## src/rtl/atm_io_pkg.sv

```systemverilog
// rtl/atm_io_pkg.sv - shared ATM board I/O types, polarity constant and ms-to-cycle helper
package atm_io_pkg;

  // Beep sequencer states
  typedef enum logic [1:0] {
    ST_IDLE = 2'd0,
    ST_ON   = 2'd1,
    ST_OFF  = 2'd2
  } beep_state_t;

  // Buzzer/LED pin sounds when driven low
  localparam logic BUZZ_ACTIVE = 1'b0;

  // Converts a millisecond duration into clock cycles (also used by the debouncer)
  function automatic int unsigned ms_to_cycles(input int unsigned clk_hz, input int unsigned ms);
    return (clk_hz / 1000) * ms;
  endfunction

endpackage

```

## src/rtl/ms_timer.sv

```systemverilog
// rtl/ms_timer.sv - loadable down-counter that stops at zero and flags it
module ms_timer #(
  parameter int W = 4
) (
  input  logic         clk,
  input  logic         rst_n,
  input  logic         load,
  input  logic [W-1:0] load_val,
  output logic         zero
);

  logic [W-1:0] cnt;

  // Load has priority; otherwise count down and park at zero
  always_ff @(posedge clk or negedge rst_n) begin
    if (!rst_n) begin
      cnt <= '0;
    end else if (load) begin
      cnt <= load_val;
    end else if (cnt != '0) begin
      cnt <= cnt - 1'b1;
    end
  end

  assign zero = (cnt == '0);

endmodule

```

## src/rtl/beep_alert_driver.sv

```systemverilog
// rtl/beep_alert_driver.sv - turns event pulses into N timed beeps on an active-low buzzer pin
module beep_alert_driver
  import atm_io_pkg::*;
#(
  parameter int unsigned CLK_HZ = 100_000_000,
  parameter int unsigned ON_MS  = 50,
  parameter int unsigned OFF_MS = 50,
  parameter int          CNT_W  = 4
) (
  input  logic             clk,
  input  logic             rst_n,
  input  logic             req,
  input  logic [CNT_W-1:0] count,
  input  logic             cancel,
  output logic             busy,
  output logic             buzz_n,
  output logic             done,
  output logic             dropped
);

  localparam int unsigned ON_CYC  = ms_to_cycles(CLK_HZ, ON_MS);
  localparam int unsigned OFF_CYC = ms_to_cycles(CLK_HZ, OFF_MS);
  localparam int unsigned PH_MAX  = (ON_CYC > OFF_CYC) ? ON_CYC : OFF_CYC;
  // A one-cycle phase still needs a one-bit counter
  localparam int          PH_W    = (PH_MAX > 1) ? $clog2(PH_MAX) : 1;

  localparam logic [PH_W-1:0] ON_LOAD  = PH_W'(ON_CYC - 1);
  localparam logic [PH_W-1:0] OFF_LOAD = PH_W'(OFF_CYC - 1);

  generate
    if (ON_CYC == 0 || OFF_CYC == 0) begin : g_bad_timing
      $error("beep_alert_driver: ON/OFF phase length rounds to zero cycles");
    end
  endgenerate

  beep_state_t      state;
  logic [CNT_W-1:0] remaining;
  logic             ph_load;
  logic [PH_W-1:0]  ph_val;
  logic             ph_zero;

  ms_timer #(.W(PH_W)) u_phase (
    .clk      (clk),
    .rst_n    (rst_n),
    .load     (ph_load),
    .load_val (ph_val),
    .zero     (ph_zero)
  );

  // Phase timer reload at each phase entry; cleared on cancel so IDLE always sees zero
  always_comb begin
    ph_load = 1'b0;
    ph_val  = '0;
    case (state)
      ST_IDLE: begin
        if (req && count != '0) begin
          ph_load = 1'b1;
          ph_val  = ON_LOAD;
        end
      end
      ST_ON: begin
        if (cancel) begin
          ph_load = 1'b1;
        end else if (ph_zero && remaining > CNT_W'(1)) begin
          ph_load = 1'b1;
          ph_val  = OFF_LOAD;
        end
      end
      ST_OFF: begin
        if (cancel) begin
          ph_load = 1'b1;
        end else if (ph_zero) begin
          ph_load = 1'b1;
          ph_val  = ON_LOAD;
        end
      end
      default: begin
        ph_load = 1'b1;
      end
    endcase
  end

  // Sequencer with registered outputs; done/dropped default to single-cycle pulses
  always_ff @(posedge clk or negedge rst_n) begin
    if (!rst_n) begin
      state     <= ST_IDLE;
      remaining <= '0;
      busy      <= 1'b0;
      buzz_n    <= ~BUZZ_ACTIVE;
      done      <= 1'b0;
      dropped   <= 1'b0;
    end else begin
      done    <= 1'b0;
      dropped <= 1'b0;
      case (state)
        ST_IDLE: begin
          // cancel is meaningless here; a request always takes priority
          if (req) begin
            if (count != '0) begin
              state     <= ST_ON;
              remaining <= count;
              busy      <= 1'b1;
              buzz_n    <= BUZZ_ACTIVE;
            end else begin
              dropped <= 1'b1;
            end
          end
        end
        ST_ON, ST_OFF: begin
          // Requests are never queued behind a running sequence
          dropped <= req;
          if (cancel) begin
            state     <= ST_IDLE;
            remaining <= '0;
            busy      <= 1'b0;
            buzz_n    <= ~BUZZ_ACTIVE;
            done      <= 1'b1;
          end else if (ph_zero) begin
            if (state == ST_OFF) begin
              state  <= ST_ON;
              buzz_n <= BUZZ_ACTIVE;
            end else if (remaining > CNT_W'(1)) begin
              state     <= ST_OFF;
              remaining <= remaining - 1'b1;
              buzz_n    <= ~BUZZ_ACTIVE;
            end else begin
              // Last beep ends straight into IDLE with no trailing gap
              state     <= ST_IDLE;
              remaining <= '0;
              busy      <= 1'b0;
              buzz_n    <= ~BUZZ_ACTIVE;
              done      <= 1'b1;
            end
          end
        end
        default: begin
          state     <= ST_IDLE;
          remaining <= '0;
          busy      <= 1'b0;
          buzz_n    <= ~BUZZ_ACTIVE;
        end
      endcase
    end
  end

endmodule

```

## config.mk

```make
export PLATFORM = asap7
export DESIGN_NAME = beep_alert_driver
export DESIGN_NICKNAME = d
export VERILOG_FILES = /design/src/rtl/atm_io_pkg.sv /design/src/rtl/ms_timer.sv /design/src/rtl/beep_alert_driver.sv
export SDC_FILE = /design/constraint.sdc
export NUM_CORES = 1
export LEC_CHECK = 0
export BUFFER_PORTS_ARGS = -buffer_cell BUFx2_ASAP7_75t_R
export CAP_MARGIN = 30
export CORE_MARGIN = 1.2
export CORE_UTILIZATION = 48
export CORNER = TC
export DETAILED_ROUTE_END_ITERATION = 7
export HOLD_SLACK_MARGIN = 2.0
export MAX_ROUTING_LAYER = M5
export PLACE_DENSITY_LB_ADDON = 0.2
export SETUP_SLACK_MARGIN = 20.0
export SLEW_MARGIN = 15
export SYNTH_ARGS = -nofsm -noshare
export SYNTH_HDL_FRONTEND = slang
export SYNTH_SLANG_ARGS = --single-unit
```

## constraint.sdc

```tcl
# times in ps, capacitances in fF
create_clock -name clk -period 270 [get_ports clk]
set_input_delay 13.5 -clock clk [delete_from_list [all_inputs] [get_ports clk]]
set_output_delay 13.5 -clock clk [all_outputs]
set_load 0.5 [all_outputs]
```

Word-level counts from Yosys, hierarchy flattened
Index checks and enable logic that the tools add are counted.
{"block": "classes", "n_reduce_logical": 11, "order_cmp": 1, "n_mux": 49, "eq_ne": 7, "add_sub_neg": 2}
{"op": "2-to-1 mux 23 bit", "n": 7}
{"op": "one-hot mux 23 bit (3 select lines)", "n": 1}
{"op": "2-to-1 mux 4 bit", "n": 6}
{"op": "zero test 23 bit", "n": 1}
{"op": "2-to-1 mux 1 bit", "n": 23}
{"op": "nonzero test 23 bit", "n": 1}
{"op": "subtractor 23 x 1 -> 23 bit (second input constant)", "n": 1}
{"op": "2-to-1 mux 2 bit", "n": 6}
{"op": "!= test 3 bit (second input constant)", "n": 3}
{"op": "one-hot mux 4 bit (2 select lines)", "n": 1}
{"op": "one-hot mux 1 bit (2 select lines)", "n": 3}
{"op": "AND reduction 5 bit", "n": 1}
{"op": "greater-than comparator 4 x 1 -> 1 bit (second input constant)", "n": 1}
{"op": "!= test 2 bit (second input constant)", "n": 2}
{"op": "one-hot mux 2 bit (2 select lines)", "n": 1}
{"op": "AND reduction 4 bit", "n": 1}
{"op": "nonzero test 4 bit", "n": 1}
{"op": "subtractor 4 x 1 -> 4 bit (second input constant)", "n": 1}
{"op": "one-hot mux 1 bit (3 select lines)", "n": 1}
{"op": "AND reduction 3 bit", "n": 1}
{"op": "equality test 2 x 1 -> 1 bit (second input constant)", "n": 1}
{"op": "equality test 2 bit (second input constant)", "n": 1}
{"op": "logical AND 1 bit", "n": 2}
{"op": "zero test 2 bit", "n": 1}
{"op": "other kinds (2)", "n": 2}
{"block": "word_totals", "reg_bits": 33, "input_bits": 8, "word_cells": 77}

Depth between registers and ports, before layout
Gate-level depths: netlist of run 1.
{"block": "logic_depth", "ltp_word": 6, "mapped_depth": 8, "mapped_depth_nobuf": 6}

Cells and area by module
A second synthesis of run 1 with hierarchy kept.
{"block": "hier_totals", "hier_cells": 220, "area_unflattened_um2": 33.344}
{"mod": "ms_timer", "cells_per_inst": 141, "n_inst": 1, "seq_area_each_um2": 8.719, "area_each_um2": 23.182}
{"mod": "beep_alert_driver", "cells_per_inst": 79, "n_inst": 1, "seq_area_each_um2": 3.791, "area_each_um2": 10.162}

Worst setup path before layout of run 1
No wires, ideal clock.
{"block": "synth_path", "kind": "reg-to-reg", "startpoint": "register u_phase.cnt[0]", "endpoint": "register u_phase.cnt[15]", "slack_ps": -28.2, "stages_incl_launch_ff": 7, "arrival_ps": 279.5, "period_less_slack_ps": 298.2, "required_ps": 251.3, "setup_time_ps": 18.7, "n_path_buf": 0, "cell_sequence": "DFFASRHQNx1 -> AND5x2 -> AND4x2 -> AND4x2 -> AND3x1 -> XNOR2x1 -> AND2x2"}
{"block": "synth_between", "elab_chain_len": 6}
{"element": "start: declaration", "line": "ms_timer.sv:12", "rtl": "logic [W-1:0] cnt;"}
{"element": "start signal: assignment", "line": "ms_timer.sv:19", "rtl": "cnt <= load_val;"}
{"element": "start signal: assignment", "line": "ms_timer.sv:21", "rtl": "cnt <= cnt - 1'b1;"}
{"element": "parallel branches: the longest is 6 deep, another holds subtractor 23 x 1 -> 23 bit"}
Several ways; the timed one is not identified. The select of a mux whose other input is x is not followed.
A chain may end at the register's enable or synchronous reset.

Final worst setup path of run 1
{"block": "layout_path", "startpoint": "register u_phase.cnt[0]", "endpoint": "register u_phase.cnt[14]"}
{"block": "layout_between", "elab_chain_len": 6}
{"element": "parallel branches: the longest is 6 deep, another holds subtractor 23 x 1 -> 23 bit"}
Several ways; the timed one is not identified. The select of a mux whose other input is x is not followed.

==> results of run 1 <==
kinds of logic after synthesis:
logic type,count (synthesis)
AND/OR/NAND/NOR,68
AO/OA/AOI/OAI,53
flip-flops,33
buffers and inverters,16
XOR/XNOR,14
adder cells (fa/ha/maj),1
other,1
final cells by class:
type                            count  share of cell area
Multi-Input combinational cell    136               0.400
Sequential cell                    33               0.331
Timing Repair Buffer               69               0.151
Tap cell                           54              0.0416
Tie cell                           33              0.0382
Clock buffer                        8              0.0243
Inverter                           12              0.0143
timing repair:
item	CTS	global route
pin swaps	4	6
setup buffers	2	2
hold buffers	12	0
cloned	0	0
endpoints found under the setup margin	32	32
hold endpoints to repair	38	0
gates resized for setup	3	6
state kept, by name, indices dropped and copies added, names as in the netlist:
register and flops:
busy 1, u_phase.cnt 23, state 2, dropped 1, buzz_n 1, remaining 4
done 1
per-layer routing:
| layer | up-vias | wire, um |
|---|---|---|
| M1 | 826 | - |
| M2 | 1265 | 212 |
| M3 | 112 | 275 |
| M4 | 14 | 36 |
| M5 | 0 | 18 |
| M6 | 0 | 0 |
| M7 | - | 0 |
cells in the final DEF, fill, tap and decap left out, drive strengths merged:
master and instances:
TIEHI 33, XNOR2 13, BUF 77, AO221 1
NAND2 6, NAND3 1, OA211 1, MAJ 1
OAI21 1, OA22 1, XOR2 1, OR4 1
OA21 16, DFFASRHQN 33, AOI21 10, INV 12
NOR2 7, OR2 3, AND5 3, AO32 1
AND3 21, AND2 14, OR3 4, AO21 22
AND4 8
synthesized netlist by cell type (all sizes together), types with 3 or more instances:
master      n
AND2       14
AND5        3
AO21       22
BUF         4
AND4        8
INV        12
NOR2        7
AND3       21
OA21       16
NAND2       6
OR2         3
OR3         4
AOI21      10
XNOR2      13
DFFASRHQN  33
stage by stage:
step / instances / utilization / total power [W] / area [um2] / hold WS [ps]
finish: 345 / 0.687 / 0.000765 / 37.8 / 6.68
global route: 345 / 0.687 / 0.000791 / 37.8 / 5.98
CTS: 343 / 0.672 / 0.000747 / 37.1 / 5.55
detailed placement: 321 / 0.634 / 0.000633 / 34.9 / 40.7
global placement: 321 / 0.634 / 0.000632 / 34.9 / 41.5
floorplan: 218 / - / 0.000527 / 29.3 / -13.2
worst paths after layout:
kind	startpoint	end	slack, ps	cells after the start
worst max-delay path	u_phase.cnt[0]	u_phase.cnt[14]	-28	7
worst min-delay path	rst_n	u_phase.cnt[20]	7	4
worst max register to register	u_phase.cnt[0]	u_phase.cnt[14]	-28	7
worst min register to register	buzz_n	buzz_n	58	1
max in group asynchronous	rst_n	done	175	5
min in group clk	cancel	done	15	4
where the power goes:
part / leakage, nW / total [W] / internal (W) / switching [W]
registers: 5.32 / 0.000232 / 0.000194 / 0.0000376
logic: 23.8 / 0.000425 / 0.000237 / 0.000188
clock network: 1.13 / 0.000109 / 0.0000589 / 0.0000498
tightest hold or removal path: stages:
cell   delay (ps)
BUFx2          13
BUFx2          16
BUFx2          15
BUFx2          34
==> impl_metrics.json, run 1 <==
{
  "status": "finished, violations left",
  "violations": "setup timing",
  "max_cap_violations": 0,
  "vias": 2217,
  "tightest_slew_ps": 96.8,
  "setup_slack_ps": -28.0,
  "initial_core_util": 0.504,
  "ant_nets": 0,
  "netlist.top_cell.by_area": "DFFASRHQNx1",
  "drt-total-wl_um": 542,
  "grt_max_degree": 23,
  "cp_slowest_cell": "DFFASRHQNx1",
  "drc_errors": 0,
  "ys_ff_latch": 33,
  "rows": 27,
  "max-clock-path-buffers": 2,
  "die_w_um": 10.0,
  "hold_viol_final": 0,
  "worstSetupEndpointType": "flip-flop",
  "cts_root_buffer": "BUFx2",
  "fmax_ghz": 3.36,
  "pre_cts_ws_ps": -26.2,
  "core_um2": 55.1,
  "antenna_cells": 0,
  "cp.required_ps": 305,
  "crit_path_cell_trace": "AND5x2, AND4x2, BUFx3, AND3x4, AO21x2, AO21x1, OA21x2",
  "ys_async_sr_fraction": 1.00,
  "hp-class": "in2async",
  "synth_cells": 186,
  "drt-vias-per-instance": 6.43,
  "p_leak_nw": 30.3,
  "syn_area_per_cell_um2": 0.149,
  "gr-usage-all-layers": 0.0883,
  "yosysSeqAreaShare": 0.450,
  "p_per_area_nw_per_um2": 20200,
  "htree_levels": 2,
  "drt_iter0_markers": 43,
  "place_hpwl_um": 374,
  "m4_usage": 0.0172,
  "critPathMaxFanout": 5,
  "n_fill_cell": 288,
  "clk_pin_slew_ps": 31,
  "dr.pass1.iters": 4,
  "first_global_vias": 1916,
  "layout-drive-gt1-share": 0.485,
  "busiest_layer": "M2",
  "setup_viol": 31,
  "use_m2": 0.154,
  "synthFlopType": "DFFASRHQNx1",
  "start_kind": "flip-flop",
  "yosysWarnings": 1,
  "syn_area_um2": 27.8,
  "rsz0062_at_grt": "true",
  "synth_simple_gate_area_frac": 0.237,
  "fin_tns_setup_ps": -628,
  "die_area_um2": 100,
  "io_pins": 12,
  "die_h_um": 10.0,
  "cts_tree": "done",
  "peakVddDrop_uv": 4230,
  "synth.top_cell.area_share": 0.450,
  "worstSetupPathType": "reg2reg",
  "slew_viol_final": 0,
  "synth_comb_area_leader": "simple AND/OR/NAND/NOR gates",
  "slowest_delay_ps": 68,
  "clk_latency_ps": 53,
  "cts.sinks": 33,
  "areaGrowthSynthToFinish_pct": 36.2,
  "routabilityCongestion": 0.616,
  "cp_data_arrival_time_ps": 333,
  "synth_xor_area_frac": 0.0814,
  "synth_cell_types": 31,
  "yosys-top-cells-area": "DFFASRHQNx1 (45%), XNOR2x2 (6.9%), AO21x1 (6.6%)",
  "path_delay_family": "simple AND/OR/NAND/NOR gates",
  "gr-total-overflow": 0,
  "fin_nets": 298,
  "skew_ps": 5.71,
  "cts_buffers": 5,
  "min_period_ps": 298,
  "critPathBufInv": 1,
  "multiInputGateArea_um2": 15.1,
  "use_m3": 0.138,
  "regArea_um2": 12.5,
  "max_slew_margin": 0.697,
  "synth_compound_area_frac": 0.194,
  "post_drt_wl_per_cell_um": 1.57,
  "yosys.area_share.adder": 0.00472,
  "grt_pass1_wl_um": 873,
  "port_buffers": 11,
  "fin_crit_sh": 1.10
}
Note: power is estimated with default switching activity, not from simulation.
==> run 2, diff against run 1 <==
- CELL_PAD_IN_SITES_DETAIL_PLACEMENT: default -> 1
- CELL_PAD_IN_SITES_GLOBAL_PLACEMENT: default -> 1
- CORE_MARGIN: 1.2 -> default
- CORE_UTILIZATION: 48 -> 45
- SETUP_SLACK_MARGIN: 20.0 -> default
==> run 2 against run 1 <==
The flow still finishes with violations (setup timing). Clock skew fell by 0.74 ps. Die area fell by 3.0%. Final cell count grew 3.2%. Utilization down 3.2 points. Power rose by 0.19%. Clock-buffer cell count decreased by 1. Worst hold slack better by 0.13 ps. Combinational power up 4%. First-iteration DRC count rose by 14%. Sequential cell count is the same. Via count rose by 3.7%. Largest cell class unchanged. Largest power group unchanged. Highest routed layer unchanged.
==> impl_metrics.json, run 2 (synthesized netlist as in run 1, its figures left out) <==
{
  "first_global_vias": 2190,
  "drt-vias-per-instance": 6.46,
  "place_hpwl_um": 446,
  "worst-r2r-cell-count": 7,
  "grt_pass1_wl_um": 1110,
  "routabilityCongestion": 0.570,
  "reg.largest.list": "u_phase.cnt x23, remaining x4, state x2",
  "ant_nets": 0,
  "max_cap_violations": 0,
  "dr.pass1.iters": 3,
  "m4_length_um": 44,
  "skew_ps": 4.98,
  "regMostFlops": "u_phase.cnt",
  "peakVddDrop_uv": 4120,
  "grt_max_degree": 24,
  "layout.cells.non_filler": 356,
  "layout_commonest_cell": "BUFx3",
  "largest_reg_flops": 23,
  "rsz0062_at_grt": "true",
  "areaGrowthSynthToFinish_pct": 39.5,
  "die_w_um": 9.86,
  "worstSetupPathType": "reg2reg",
  "cts_root_buffer": "BUFx2",
  "slew_viol_final": 0,
  "p_total_w": 0.000767,
  "hold_viol_final": 0,
  "violations": "setup timing",
  "cp.required_ps": 307,
  "p_per_area_nw_per_um2": 19800,
  "drt_iter0_markers": 49,
  "pre_cts_ws_ps": -25.2,
  "post_drt_wl_per_cell_um": 1.98,
  "io_pins": 12,
  "clk_pin_slew_ps": 33,
  "start_kind": "flip-flop",
  "status": "finished, violations left",
  "die_h_um": 9.86,
  "vias": 2298,
  "cts_tree": "done",
  "initial_core_util": 0.469,
  "dpl.cell_count": 322,
  "rows": 28,
  "worstSetupEndpointType": "flip-flop",
  "tightest_slew_ps": 102,
  "worstSetupStartpoint": "u_phase.cnt[2]",
  "r2r_slack_ps": -29,
  "setup_viol": 30,
  "cp_data_arrival_time_ps": 337,
  "critPathMaxFanout": 5,
  "cts.sinks": 33,
  "hp-class": "in2async",
  "core_um2": 59.2,
  "p_leak_nw": 32.1,
  "die_area_um2": 97.1,
  "wl_m3_um": 371,
  "max-clock-path-buffers": 2,
  "gr-total-overflow": 0,
  "finalInstanceArea_um2": 38.7,
  "r2r-end": "u_phase.cnt[19]",
  "min_period_ps": 299,
  "clk_latency_ps": 52,
  "fin_nets": 307,
  "drc_errors": 0,
  "cts_buffers": 5,
  "htree_levels": 2,
  "drt-total-wl_um": 706,
  "fmax_ghz": 3.34,
  "placedInstanceArea_um2": 34.9,
  "fin_crit_sh": 1.11,
  "fin_tns_setup_ps": -577,
  "wl_m2_um": 276,
  "max_slew_margin": 0.682,
  "final_cell_mix": "BUFx3 (52), DFFASRHQNx1 (33), TIEHIx1 (33), BUFx2 (29), AO21x1 (21)",
  "r2r-start": "u_phase.cnt[2]",
  "setup_slack_ps": -29.3,
  "layout-drive-gt1-share": 0.503,
  "gr-usage-all-layers": 0.116,
  "antenna_cells": 0,
  "port_buffers": 11
}
[run 2: cell count changes in the layout (fill, tap and decap cells not counted), sizes merged]
cell  delta
INV      +1
BUF      +7
AO21     +1
[run 2: final cells by class]
type / count / area [um2]
fill: 466 / 20.5
inverter: 12 / 0.539
timing repair buffer: 77 / 6.52
clock inverter: 1 / 0.0729
tap: 56 / 1.63
sequential: 33 / 12.5
tie: 33 / 1.44
clock buffer: 7 / 0.612
multi-input combinational: 137 / 15.4
[run 2: worst max path at each step]
stage                      endpoint  slack (ps)  cells past startpoint
finish              u_phase.cnt[19]         -29                      7
global route         u_phase.cnt[9]         -37                      8
CTS                 u_phase.cnt[19]         -29                      7
detailed placement   u_phase.cnt[7]         -25                      7
global placement    u_phase.cnt[16]         -22                      6
floorplan           u_phase.cnt[16]         -27                      6
[run 2: per-layer routing]
metal	vias up	share of wire	track usage
M7	-	0	-
M6	0	0	-
M5	0	0.018	0.0195
M4	17	0.062	0.0208
M3	108	0.53	0.189
M2	1327	0.39	0.203
M1	846	-	-
[run 2: repair_timing]
item,in CTS,in global routing
gates cloned,1,0
hold endpoints to repair,38,0
setup buffers,9,4
hold buffers,12,0
pin swaps,18,6
endpoints found under the setup margin,29,32
resized for setup,7,5
[run 2: per-stage QoR]
| step | hold WS, ps | utilization |
|---|---|---|
| after detailed placement | 41.2 | 0.589 |
| after global routing | 6.15 | 0.654 |
| after global placement | 41.4 | 0.589 |
| final | 6.81 | 0.654 |
| after floorplan | -13.2 | - |
| after CTS | 4.61 | 0.644 |
[run 2: where the power goes]
part | total [W] | leakage [nW] | internal (W) | switching [W]
clock | 0.0000870 | 0.725 | 0.0000363 | 0.0000508
combinational | 0.000443 | 26.1 | 0.000246 | 0.000197
sequential | 0.000236 | 5.32 | 0.000194 | 0.0000422
[run 2: worst max-delay path, stage by stage, from the launching register on]
cell         delay [ps]
DFFASRHQNx1          69
AND5x2               45
AND4x2               46
BUFx3                23
AND3x4               27
AO21x2               29
AO21x1               21
OA21x2               22
==> run 3, diff against run 2 <==
- SETUP_SLACK_MARGIN: default -> 30.0
==> run 3 against run 2 <==
The run still ends with setup timing unresolved. Final cell count is 0.56% lower. Largest cell class unchanged. Clock-buffer cell count stayed put. Highest routed layer unchanged. Combinational power is 3% lower. Setup slack better by 2.5 ps. Clock power hardly changed. Worst hold slack worse by 2.7 ps. Sequential share of layout area is 0.32 points higher. Non-clock buffer count is 1 lower. Via count is 2.6% lower. Register-to-register slack better by 3 ps. Largest power group unchanged. Global-route usage is 0.61 points lower. Routed wire length is 6.5% lower.
==> impl_metrics.json, run 3 (synthesized netlist as in run 1, its figures left out) <==
{
  "status": "finished, violations left",
  "violations": "setup timing",
  "n_fill_cell": 467,
  "fmax_ghz": 3.37,
  "setup_viol": 30,
  "max-clock-path-buffers": 2,
  "slew_viol_final": 0,
  "fin_nets": 305,
  "dr.pass1.iters": 3,
  "grt_max_degree": 25,
  "cts_tree": "done",
  "r2r-start": "u_phase.cnt[0]",
  "hold_viol_final": 0,
  "max_cap_violations": 0,
  "peakVddDrop_uv": 3980,
  "max_slew_margin": 0.651,
  "areaGrowthSynthToFinish_pct": 38.1,
  "gr-total-overflow": 0,
  "post_drt_wl_per_cell_um": 1.86,
  "p_total_w": 0.000753,
  "port_buffers": 11,
  "htree_levels": 2,
  "skew_ps": 4.90,
  "cts.sinks": 33,
  "worstSetupPathType": "reg2reg",
  "drt_iter0_markers": 33,
  "worst-r2r-cell-count": 6,
  "worstSetupStartpoint": "u_phase.cnt[0]",
  "drt-vias-per-instance": 6.32,
  "vias": 2239,
  "initial_core_util": 0.469,
  "cp.required_ps": 306,
  "regMostFlops": "u_phase.cnt",
  "grt_pass1_wl_um": 1040,
  "min_period_ps": 297,
  "worstSetupEndpoint": "u_phase.cnt[15]",
  "whs_ps": 4.10,
  "cp_data_arrival_time_ps": 333,
  "hp-class": "in2async",
  "drc_errors": 0,
  "rsz0062_at_grt": "true",
  "worstSetupEndpointType": "flip-flop",
  "place_hpwl_um": 456,
  "ant_nets": 0,
  "clk_latency_ps": 52,
  "pre_cts_ws_ps": -32.4,
  "setup_slack_ps": -26.7,
  "start_kind": "flip-flop",
  "layout-drive-gt1-share": 0.500,
  "die_h_um": 9.86,
  "r2r_slack_ps": -27,
  "p_leak_nw": 32.4,
  "core_um2": 59.2,
  "p_per_area_nw_per_um2": 19600,
  "layout_commonest_cell": "BUFx3",
  "cts_root_buffer": "BUFx2",
  "tightest_slew_ps": 112,
  "final_cell_mix": "BUFx3 (50), DFFASRHQNx1 (33), TIEHIx1 (33), BUFx2 (28), AO21x1 (20)",
  "critPathMaxFanout": 6,
  "gr-usage-all-layers": 0.110,
  "drt-total-wl_um": 660,
  "routabilityCongestion": 0.560,
  "reg.largest.list": "u_phase.cnt x23, remaining x4, state x2",
  "cts_buffers": 5,
  "die_w_um": 9.86,
  "first_global_vias": 2150,
  "r2r-end": "u_phase.cnt[15]",
  "rows": 28,
  "postLayoutCoreUtil": 0.648,
  "fin_crit_sh": 1.10,
  "largest_reg_flops": 23,
  "antenna_cells": 0,
  "die_area_um2": 97.1,
  "fin_tns_setup_ps": -517,
  "io_pins": 12,
  "clk_pin_slew_ps": 33
}
-- run 3: changes by cell type in the layout (fill, tap and decap cells not counted), moves of 2 or more --
cell	previous run	this run
AND5x1	0	2
AND5x2	3	1
BUFx3	52	50
BUFx6f	2	4
-- run 3: layer usage --
metal  routed length [um]  up-vias  GRT usage
M1                      -      842          -
M2                    250     1292      0.183
M3                    356       90      0.186
M4                     40       15     0.0204
M5                     13        0     0.0195
M6                      0        0          -
M7                      0        -          -
-- run 3: power by group --
group | internal, W | leakage [nW] | switching [W]
sequential | 0.000194 | 5.32 | 0.0000408
combinational | 0.000241 | 26.3 | 0.000190
clock | 0.0000364 | 0.725 | 0.0000504
total | 0.000472 | 32.4 | 0.000281
-- run 3: final cells by class --
class                   instances  area, um2  area share
multi-input cells             136       15.0       0.390
flip-flops and latches         33       12.5       0.326
repair buffers                 76       6.56       0.171
well taps                      56       1.63      0.0426
tie cells                      33       1.44      0.0376
clock buffers                   7      0.612      0.0160
inverters                      12      0.554      0.0144
clock inverters                 1     0.0729     0.00190
-- run 3: how the worst min path moves through the flow --
stage | start | to
2_1_floorplan | rst_n | buzz_n
3_3_place_gp | count[3] | remaining[3]
3_5_place_dp | rst_n | u_phase.cnt[3]
4_1_cts | count[1] | remaining[1]
5_1_grt | rst_n | u_phase.cnt[7]
6_report | rst_n | u_phase.cnt[9]
-- run 3: timing repair --
| action | CTS | global route |
|---|---|---|
| hold endpoints to repair | 37 | 2 |
| gates resized for setup | 8 | 4 |
| pin swaps | 25 | 14 |
| setup endpoints to repair | 32 | 32 |
| hold buffers | 9 | 2 |
| setup buffers | 10 | 2 |
-- run 3: worst max-delay path, stage by stage, from the launching register on --
cell	delay (ps)
DFFASRHQNx1	68
AND5x2	45
AND4x2	48
AND4x2	45
AND3x1	31
XNOR2x1	22
AND2x2	20
-- run 3: metrics by stage --
step                cells  cell area, um2
finish                354            38.4
global route          354            38.4
CTS                   350            37.8
detailed placement    323            35.0
global placement      323            35.0
floorplan             218            29.3
